`src/rtl/elevator_pkg.sv`:
```
// Shared types, direction encoding and default parameters for the elevator controller.
// Idle homing is built only when ELEVATOR_IDLE_HOME_EN is defined.
package elevator_pkg;

  typedef enum logic [1:0] {
    IDLE      = 2'd0,
    MOVE      = 2'd1,
    DOOR_OPEN = 2'd2,
    EMERG     = 2'd3
  } state_t;

  localparam logic DIR_UP   = 1'b1;
  localparam logic DIR_DOWN = 1'b0;

  localparam int DEF_NUM_FLOORS    = 4;
  localparam int DEF_DOOR_CYCLES   = 3;
  localparam int DEF_TRAVEL_CYCLES = 2;
  localparam int DEF_IDLE_CYCLES   = 8;

  // Counters hold at most (cycles - 1), so one shared width covers all timers.
  function automatic int cnt_width(input int a, input int b, input int c);
    int m;
    m = a;
    if (b > m) m = b;
    if (c > m) m = c;
    return (m < 2) ? 1 : $clog2(m);
  endfunction

endpackage

```
`src/rtl/elevator_req_scan.sv`:
```
// Pending-call search relative to a floor: anything strictly above, below,
// or ahead in the given travel direction.
module elevator_req_scan
  import elevator_pkg::*;
#(
  parameter int  NUM_FLOORS = DEF_NUM_FLOORS,
  localparam int FLOOR_W    = ($clog2(NUM_FLOORS) < 1) ? 1 : $clog2(NUM_FLOORS)
) (
  input  logic [NUM_FLOORS-1:0] pending,
  input  logic [FLOOR_W-1:0]    floor,
  input  logic                  direction,
  output logic                  any_above,
  output logic                  any_below,
  output logic                  any_ahead
);

  always_comb begin
    any_above = 1'b0;
    any_below = 1'b0;
    for (int i = 0; i < NUM_FLOORS; i++) begin
      if (pending[i] && (i > int'(floor))) any_above = 1'b1;
      if (pending[i] && (i < int'(floor))) any_below = 1'b1;
    end
  end

  assign any_ahead = (direction == DIR_UP) ? any_above : any_below;

endmodule

```
`src/rtl/elevator_scan_ctrl.sv`:
```
// Elevator car controller serving latched floor calls in SCAN order.
// Define ELEVATOR_IDLE_HOME_EN to send a car left idle away from floor 0 back home.
module elevator_scan_ctrl
  import elevator_pkg::*;
#(
  parameter int  NUM_FLOORS    = DEF_NUM_FLOORS,
  parameter int  DOOR_CYCLES   = DEF_DOOR_CYCLES,
  parameter int  TRAVEL_CYCLES = DEF_TRAVEL_CYCLES,
  parameter int  IDLE_CYCLES   = DEF_IDLE_CYCLES,
  localparam int FLOOR_W       = ($clog2(NUM_FLOORS) < 1) ? 1 : $clog2(NUM_FLOORS)
) (
  input  logic                  clk,
  input  logic                  rst,
  input  logic                  emergency,
  input  logic                  call_valid,
  input  logic [FLOOR_W-1:0]    call_floor,
  output logic                  call_ready,
  output logic [FLOOR_W-1:0]    floor,
  output logic                  door,
  output logic                  direction,
  output logic                  moving,
  output logic [NUM_FLOORS-1:0] pending
);

  // state     | meaning
  // IDLE      | parked, door closed, waiting for a pending call
  // MOVE      | travelling, one floor per TRAVEL_CYCLES
  // DOOR_OPEN | stopped at a served floor, door open for DOOR_CYCLES
  // EMERG     | emergency stop, door open, calls refused

  localparam int                 CNT_W       = cnt_width(DOOR_CYCLES, TRAVEL_CYCLES, IDLE_CYCLES);
  localparam logic [CNT_W-1:0]   DOOR_LOAD   = CNT_W'(DOOR_CYCLES - 1);
  localparam logic [CNT_W-1:0]   TRAVEL_LOAD = CNT_W'(TRAVEL_CYCLES - 1);
  localparam logic [FLOOR_W-1:0] TOP_FLOOR   = FLOOR_W'(NUM_FLOORS - 1);

  state_t                  state, state_n;
  logic [FLOOR_W-1:0]      floor_n, floor_step, scan_floor;
  logic                    dir_n;
  logic [NUM_FLOORS-1:0]   pending_n, set_mask, clear_mask;
  logic [CNT_W-1:0]        travel_cnt, travel_n, door_cnt, door_n;
  logic                    any_above, any_below, any_ahead;
  logic                    accept, here_call, home_req;

  assign call_ready = (state != EMERG);
  assign door       = (state == DOOR_OPEN) || (state == EMERG);
  assign moving     = (state == MOVE);

  assign accept    = call_valid && call_ready && (int'(call_floor) < NUM_FLOORS);
  assign here_call = accept && (call_floor == floor) &&
                     ((state == IDLE) || (state == DOOR_OPEN));
  assign set_mask  = (accept && !here_call) ? (NUM_FLOORS'(1) << call_floor) : '0;

  assign floor_step = (direction == DIR_UP) ? floor + FLOOR_W'(1) : floor - FLOOR_W'(1);
  // While travelling, decisions are taken relative to the floor about to be reached.
  assign scan_floor = (state == MOVE) ? floor_step : floor;

  elevator_req_scan #(.NUM_FLOORS(NUM_FLOORS)) u_scan (
    .pending   (pending),
    .floor     (scan_floor),
    .direction (direction),
    .any_above (any_above),
    .any_below (any_below),
    .any_ahead (any_ahead)
  );

`ifdef ELEVATOR_IDLE_HOME_EN
  logic [CNT_W-1:0] idle_cnt;
  logic             idle_qual;

  assign idle_qual = (state == IDLE) && (pending == '0) && (floor != '0) &&
                     !accept && !emergency;
  assign home_req  = idle_qual && (idle_cnt == '0);

  always_ff @(posedge clk) begin
    if (rst)                          idle_cnt <= '0;
    else if (!idle_qual || home_req)  idle_cnt <= CNT_W'(IDLE_CYCLES - 1);
    else                              idle_cnt <= idle_cnt - CNT_W'(1);
  end
`else
  assign home_req = 1'b0;
`endif

  always_comb begin
    state_n    = state;
    floor_n    = floor;
    dir_n      = direction;
    travel_n   = travel_cnt;
    door_n     = door_cnt;
    clear_mask = '0;

    case (state)
      IDLE: begin
        if (here_call) begin
          state_n = DOOR_OPEN;
          door_n  = DOOR_LOAD;
        end else if (pending[floor]) begin
          // call latched while leaving this floor, car is back here now
          state_n    = DOOR_OPEN;
          door_n     = DOOR_LOAD;
          clear_mask = NUM_FLOORS'(1) << floor;
        end else if (any_above || any_below) begin
          state_n  = MOVE;
          travel_n = TRAVEL_LOAD;
          if (!any_ahead) dir_n = ~direction;
        end
      end

      MOVE: begin
        if (travel_cnt != '0) begin
          travel_n = travel_cnt - CNT_W'(1);
        end else begin
          floor_n = floor_step;
          if (pending[floor_step]) begin
            state_n    = DOOR_OPEN;
            door_n     = DOOR_LOAD;
            clear_mask = NUM_FLOORS'(1) << floor_step;
          end else if (!any_above && !any_below) begin
            state_n = IDLE;
          end else begin
            travel_n = TRAVEL_LOAD;
            if (!any_ahead) dir_n = ~direction;
          end
          if (floor_step == '0)             dir_n = DIR_UP;
          else if (floor_step == TOP_FLOOR) dir_n = DIR_DOWN;
        end
      end

      DOOR_OPEN: begin
        if (here_call)              door_n  = DOOR_LOAD;
        else if (door_cnt != '0)    door_n  = door_cnt - CNT_W'(1);
        else                        state_n = IDLE;
      end

      EMERG: begin
        if (!emergency) state_n = IDLE;
      end

      default: state_n = IDLE;
    endcase

    if (emergency) begin
      state_n   = EMERG;
      floor_n   = floor;
      dir_n     = direction;
      travel_n  = '0;
      door_n    = '0;
      pending_n = '0;
    end else begin
      pending_n = (pending | set_mask | NUM_FLOORS'(home_req)) & ~clear_mask;
    end
  end

  always_ff @(posedge clk) begin
    if (rst) begin
      state      <= IDLE;
      floor      <= '0;
      direction  <= DIR_UP;
      pending    <= '0;
      travel_cnt <= '0;
      door_cnt   <= '0;
    end else begin
      state      <= state_n;
      floor      <= floor_n;
      direction  <= dir_n;
      pending    <= pending_n;
      travel_cnt <= travel_n;
      door_cnt   <= door_n;
    end
  end

endmodule

```
`config.mk`:
```
export PLATFORM = asap7
export DESIGN_NAME = elevator_scan_ctrl
export DESIGN_NICKNAME = d
export VERILOG_FILES = /design/src/rtl/elevator_pkg.sv /design/src/rtl/elevator_req_scan.sv /design/src/rtl/elevator_scan_ctrl.sv
export SDC_FILE = /design/constraint.sdc
export NUM_CORES = 1
export LEC_CHECK = 0
export ABC_CLOCK_PERIOD_IN_PS = 513
export BUFFER_PORTS_ARGS = -buffer_cell BUFx2_ASAP7_75t_R
export CORE_AREA = 1 1 8.3 8.5
export CORNER = BC
export CTS_CLUSTER_DIAMETER = 8
export DETAILED_ROUTE_END_ITERATION = 7
export DIE_AREA = 0 0 9.3 9.5
export HOLD_SLACK_MARGIN = 10.0
export PLACE_DENSITY = 0.68
export SYNTH_ARGS = -nofsm -noshare
export SYNTH_HDL_FRONTEND = slang
export SYNTH_HIERARCHICAL = 1
export SYNTH_MINIMUM_KEEP_SIZE = 0
export SYNTH_SLANG_ARGS = --single-unit
```
`constraint.sdc`:
```
# times in ps, capacitances in fF
create_clock -name clk -period 513 [get_ports clk]
set_clock_uncertainty 20 [all_clocks]
set_input_delay 51.3 -clock clk [delete_from_list [all_inputs] [get_ports clk]]
set_output_delay 51.3 -clock clk [all_outputs]
set_load 2 [all_outputs]
```
==> impl_metrics.json, run 1 <==
{
  "worstHoldPathType": "input port to flip-flop",
  "drive_gt1_frac": 0.353,
  "drc": 0,
  "synth.area.top_cells": "DFFHQNx1 23%, OR3x1 6.4%, OA211x2 6.1%, NAND2x1 5.9%, XNOR2x2 5.8%",
  "postSynthCellCount": 161,
  "syn-cell-area_sq_um": 19.2,
  "final_area_sq_um": 21.7,
  "cellPowerDensity_nw_per_um2": 8500,
  "fp.dieArea_sq_um": 88.4,
  "post-dp-hpwl_um": 303,
  "cp_max_fo": 13,
  "syn_to_final_growth_pct": 12.8,
  "startpoint_type": "flip-flop",
  "ys_warn_count": 33,
  "dieWidth_um": 9.30,
  "cts_setup_buffers": 0,
  "numClockSinks": 15,
  "final-setup-viol-count": 0,
  "crit_arrival_ps": 348,
  "die_h_um": 9.50,
  "layout_common_cells": "19 x INVx1, 18 x BUFx2, 15 x DFFHQNx1",
  "cts_tree": "built",
  "path_clk_slew_ps": 23,
  "post_synth.cell_area_avg_sq_um": 0.119,
  "timing.final.crit_share": 0.661,
  "tns_ps": 0,
  "synth.top_cell.area_share": 0.228,
  "pin_count": 16,
  "postCtsHoldBufs": 0,
  "power_switching_share": 0.377,
  "grt-ovfl-total": 0,
  "drt-total-wl_um": 384,
  "clock.fmax_ghz": 2.95,
  "track_usage": 0.0550,
  "start_util": 0.364,
  "cts-root-buf": "BUFx2",
  "core_sq_um": 52.8,
  "status": "finished clean",
  "cts_made_buffers": 3,
  "p_int_mw": 0.115,
  "finalHoldViolations": 0,
  "final_common_cell": "INVx1",
  "drtAntennaViolNets": 0,
  "clk_latency_ps": 34,
  "crit_required_ps": 521,
  "switchingPower_mw": 0.0694,
  "p_comb_frac": 0.467,
  "vias": 1509,
  "num_antenna_cells": 0,
  "grt_pass1_vias": 1354,
  "h-tree-depth": 1,
  "maxCapViolations": 0,
  "drt-vias-per-instance": 6.65,
  "syn-num-nets": 167,
  "ctsResizeCount": 0,
  "nets": 180,
  "timing.final.crit_period_ps": 339,
  "drt-initial-drc-count": 31,
  "clkPwrFrac": 0.201,
  "crit_type": "flip-flop to flip-flop",
  "io_buffers": 15,
  "slew_violations": 0,
  "ir_drop_v": 0.00152,
  "worst_pin_slew_ps": 94.2,
  "num_rows": 27,
  "max_slew_margin": 0.706,
  "rsz0062_at_grt": "no",
  "synth-seq-cells": 15,
  "first_pass_iters": 3,
  "grt_pass1_wl_um": 625,
  "leakagePower_nw": 13.6,
  "grt_max_degree": 16,
  "synth_top_cell_by_area": "DFFHQNx1",
  "p_seq_frac": 0.332,
  "ys_seq_area_frac": 0.228,
  "routabilityCongestion": 0.529,
  "dpl-instance-area_sq_um": 21.2,
  "worst_hold_slack_ps": 16.6,
  "synth_cell_types": 35,
  "cp-end-kind": "flip-flop",
  "drt-wirelength-per-cell_um": 1.69,
  "cts_max_path_buffers": 2,
  "filler_cell_count": 266
}
==> final timing paths <==
kind / start / end / depth (start not counted) / slack (ps)
max: state[0]$_SDFFE_PP0P_ / direction$_SDFFE_PP1P_ / 11 / 174
min: rst / direction$_SDFFE_PP1P_ / 2 / 17
max reg2reg: state[0]$_SDFFE_PP0P_ / direction$_SDFFE_PP1P_ / 11 / 174
min reg2reg: door_cnt[2]$_SDFFE_PP0P_ / door_cnt[2]$_SDFFE_PP0P_ / 1 / 20
==> kinds of logic (layout without fill, tap and decap cells) <==
logic type / after synthesis / after routing / share of synthesized area
AO/OA/AOI/OAI: 43 / 43 / 0.279
XOR/XNOR: 10 / 10 / 0.0843
flip-flops: 15 / 15 / 0.228
AND/OR/NAND/NOR: 65 / 65 / 0.325
buffers and inverters: 28 / 40 / 0.0835
==> state kept, by name (all words and copies together) (netlist names) <==
name and flops:
direction 1, travel_cnt 3, door_cnt 3, pending 4, floor 2, state 2
==> worst max-delay path, stage by stage, from the launching register on <==
cell and delay (ps):
DFFHQNx1 70, INVx1 38, NAND2x1 39, INVx2 19, XNOR2x2 25, AO21x2 18, OR2x2 14, OA21x2 16
XNOR2x2 24, AO21x1 16, AOI221x1 11, AO221x1 20
==> power by group through the flow <==
stage / Clock, mW / Sequential [mW] / Combinational [mW]
global route: 0.0384 / 0.0618 / 0.0894
CTS: 0.0375 / 0.0612 / 0.0857
detailed placement: 0 / 0.0631 / 0.0855
floorplan: 0 / 0.0565 / 0.0829
global placement: 0 / 0.0630 / 0.0856
finish: 0.0370 / 0.0612 / 0.0859
==> metrics by stage <==
| step | power, mW | cells | worst slack, ps | utilization |
|---|---|---|---|---|
| after floorplan | 0.139 | 161 | 205 | - |
| after global placement | 0.149 | 223 | 177 | 0.402 |
| after detailed placement | 0.149 | 223 | 172 | 0.402 |
| after CTS | 0.184 | 227 | 177 | 0.411 |
| after global routing | 0.190 | 227 | 165 | 0.411 |
| final | 0.184 | 227 | 174 | 0.411 |
==> Yosys cell counts <==
library cell and count:
XNOR2x1 1, OA221x2 1, XOR2x2 2, AO21x2 1
AO22x2 1, XNOR2x2 7, AND3x1 6, BUFx2 5
AND2x2 6, AND4x1 4, BUFx6f 2, NAND3x1 1
AO21x1 9, AOI211x1 4, AOI21x1 2, OA31x2 1
OA211x2 10, OAI21x1 4, OA21x2 3, AOI221x1 1
OR5x1 2, NAND2x1 13, AO221x1 3, INVx2 2
OR4x1 5, INVx1 19, OR2x2 6, AO22x1 1
OR3x1 14, OR4x2 1, AO32x1 2, AND5x1 2
DFFHQNx1 15, NOR3x2 1, NOR2x1 4
==> layer usage <==
layer	part of all wire	global-route usage	routed length [um]	vias up
M7	0	0	0	-
M6	0	0	0	0
M5	0.021	0.0118	8	0
M4	0.086	0.0216	33	10
M3	0.47	0.105	182	81
M2	0.42	0.127	161	813
M1	-	-	-	605
==> final cells by class <==
class | instances | area, sq um | share of cell area
clock buffers | 4 | 0.452 | 0.0209
inverters | 21 | 0.948 | 0.0437
multi-input cells | 118 | 13.2 | 0.610
flip-flops and latches | 15 | 4.37 | 0.202
well taps | 54 | 1.57 | 0.0727
repair buffers | 15 | 1.09 | 0.0505
Note: power is estimated with default switching activity, not from simulation.
==> inputs of run 2 (changes only) <==
Settings changed: ABC_CLOCK_PERIOD_IN_PS 513 to 330.
Clock period 513 ps to 330 ps, I/O delays scaled along.
==> impl_metrics.json, run 2 (synthesis gave the netlist of run 1 again) <==
{
  "grt_pass1_wl_um": 661,
  "track_usage": 0.0579,
  "ctsResizeCount": 0,
  "regToRegSetupSlack_ps": 34,
  "cts_tree": "built",
  "final_common_cell": "BUFx2",
  "numClockSinks": 15,
  "crit_type": "flip-flop to flip-flop",
  "num_antenna_cells": 0,
  "drt-vias-per-instance": 6.62,
  "core_sq_um": 52.8,
  "num_rows": 27,
  "holdPathStages": 3,
  "slew_violations": 0,
  "dp_slack_ps": 34.9,
  "cts_made_buffers": 3,
  "cp_slowest_cell": "DFFHQNx1",
  "filler_cell_count": 274,
  "m2_length_um": 176,
  "startpoint_type": "flip-flop",
  "cts-root-buf": "BUFx2",
  "drt-initial-drc-count": 27,
  "dieWidth_um": 9.30,
  "crit_arrival_ps": 309,
  "cp-end-kind": "flip-flop",
  "grt_max_degree": 15,
  "crit_required_ps": 343,
  "regToRegEndpoint": "travel_cnt[2]$_SDFFE_PP0P_",
  "final-setup-viol-count": 0,
  "crit_family": "compound AO/OA/AOI/OAI gates",
  "hp-start": "rst",
  "h-tree-depth": 1,
  "vias": 1568,
  "setup_slack_ps": 33.7,
  "wl_m3_um": 199,
  "drc": 0,
  "cts_max_path_buffers": 2,
  "fp.dieArea_sq_um": 88.4,
  "dr.max_layer_used": "M5",
  "r2r-start": "direction$_SDFFE_PP1P_",
  "path_cells": "XOR2x2 -> OR3x1 -> XNOR2x2 -> INVx1 -> AO21x1 -> AO22x2 -> NOR2x1 -> OR3x1 -> AO221x1 -> OA211x2",
  "crit_path_frequent_cell": "OR3x1",
  "cpPeakStageDelay_ps": 55,
  "post-route-util": 0.423,
  "timing.final.crit_period_ps": 296,
  "top_register": "pending",
  "top_regs": "pending: 4 flops, door_cnt: 3 flops, travel_cnt: 3 flops",
  "wl_m4_um": 28,
  "routabilityCongestion": 0.564,
  "timing.final.crit_share": 0.898,
  "tns_ps": 0,
  "maxCapViolations": 0,
  "status": "finished clean",
  "cts_setup_buffers": 0,
  "worst_pin_slew_ps": 45.8,
  "post-dp-hpwl_um": 307,
  "ir_drop_v": 0.00203,
  "max_slew_margin": 0.857,
  "cp_max_fo": 5,
  "nets": 190,
  "finalHoldViolations": 0,
  "clk_latency_ps": 33,
  "r2r_cells": 10,
  "largest_reg_flops": 4,
  "clock.fmax_ghz": 3.38,
  "grt-ovfl-total": 0,
  "drt-wirelength-per-cell_um": 1.73,
  "grt_pass1_vias": 1425,
  "io_buffers": 15,
  "drive_gt1_frac": 0.388,
  "drt-total-wl_um": 409,
  "pin_count": 16,
  "start_util": 0.364,
  "path_clk_slew_ps": 21,
  "syn_to_final_growth_pct": 16.2,
  "first_pass_iters": 3,
  "crit_buf_inv": 1,
  "hold_end": "direction$_SDFFE_PP1P_",
  "leakagePower_nw": 14.3,
  "cellPowerDensity_nw_per_um2": 12400,
  "drtAntennaViolNets": 0,
  "layout_common_cells": "23 x BUFx2, 19 x INVx1, 15 x DFFHQNx1",
  "rsz0062_at_grt": "no",
  "worstHoldPathType": "input port to flip-flop",
  "die_h_um": 9.50
}
run 2: cell types whose count changed in the layout (fill, tap and decap cells not counted), sizes merged:
cell	previous run	this run
BUF	19	29
run 2: routing by layer:
layer  vias to the layer above  GRT usage
M1                         624          -
M2                         861      0.135
M3                          73      0.115
M4                          10     0.0216
M5                           0    0.00736
M6                           0          0
M7                           -          0
run 2: tightest hold or removal path: cells and delay by family:
| family | cells | cell delay (ps) |
|---|---|---|
| buf+inv | 2 | 27 |
| compound gates | 1 | 19 |
run 2: timing repair:
action,in CTS,in global routing
hold buffers,4,0
endpoints found under the hold margin,5,0
endpoints found under the setup margin,0,0
run 2: worst max-delay path by stage:
stage / cells after the start / start / end / slack [ps]
2_1_floorplan: 12 / floor[0]$_SDFFE_PP0P_ / travel_cnt[2]$_SDFFE_PP0P_ / 22
3_5_place_dp: 10 / direction$_SDFFE_PP1P_ / travel_cnt[2]$_SDFFE_PP0P_ / 35
4_1_cts: 10 / direction$_SDFFE_PP1P_ / travel_cnt[2]$_SDFFE_PP0P_ / 36
3_3_place_gp: 10 / direction$_SDFFE_PP1P_ / travel_cnt[2]$_SDFFE_PP0P_ / 39
5_1_grt: 10 / direction$_SDFFE_PP1P_ / travel_cnt[2]$_SDFFE_PP0P_ / 30
6_report: 10 / direction$_SDFFE_PP1P_ / travel_cnt[2]$_SDFFE_PP0P_ / 34
run 2: metrics by stage:
step                      power [mW]  std cells  area, sq um  hold slack [ps]
after global routing           0.286        237         22.3             13.2
after detailed placement       0.239        229         21.7             19.2
after CTS                      0.278        237         22.3             12.0
final                          0.278        237         22.3             13.4
after global placement         0.239        229         21.7             19.3
after floorplan                0.217        161         19.2             17.4
run 2: layout make-up:
class / instances / area [sq um] / area share
Sequential cell: 15 / 4.37 / 0.196
Inverter: 21 / 0.948 / 0.0425
Tap cell: 54 / 1.57 / 0.0705
Timing Repair Buffer: 25 / 1.91 / 0.0856
Multi-Input combinational cell: 118 / 13.2 / 0.592
Clock buffer: 4 / 0.292 / 0.0131
run 2: power by group:
group          internal, mW  switching [mW]
Sequential           0.0781         0.00684
Combinational        0.0741          0.0790
Clock                0.0162          0.0237
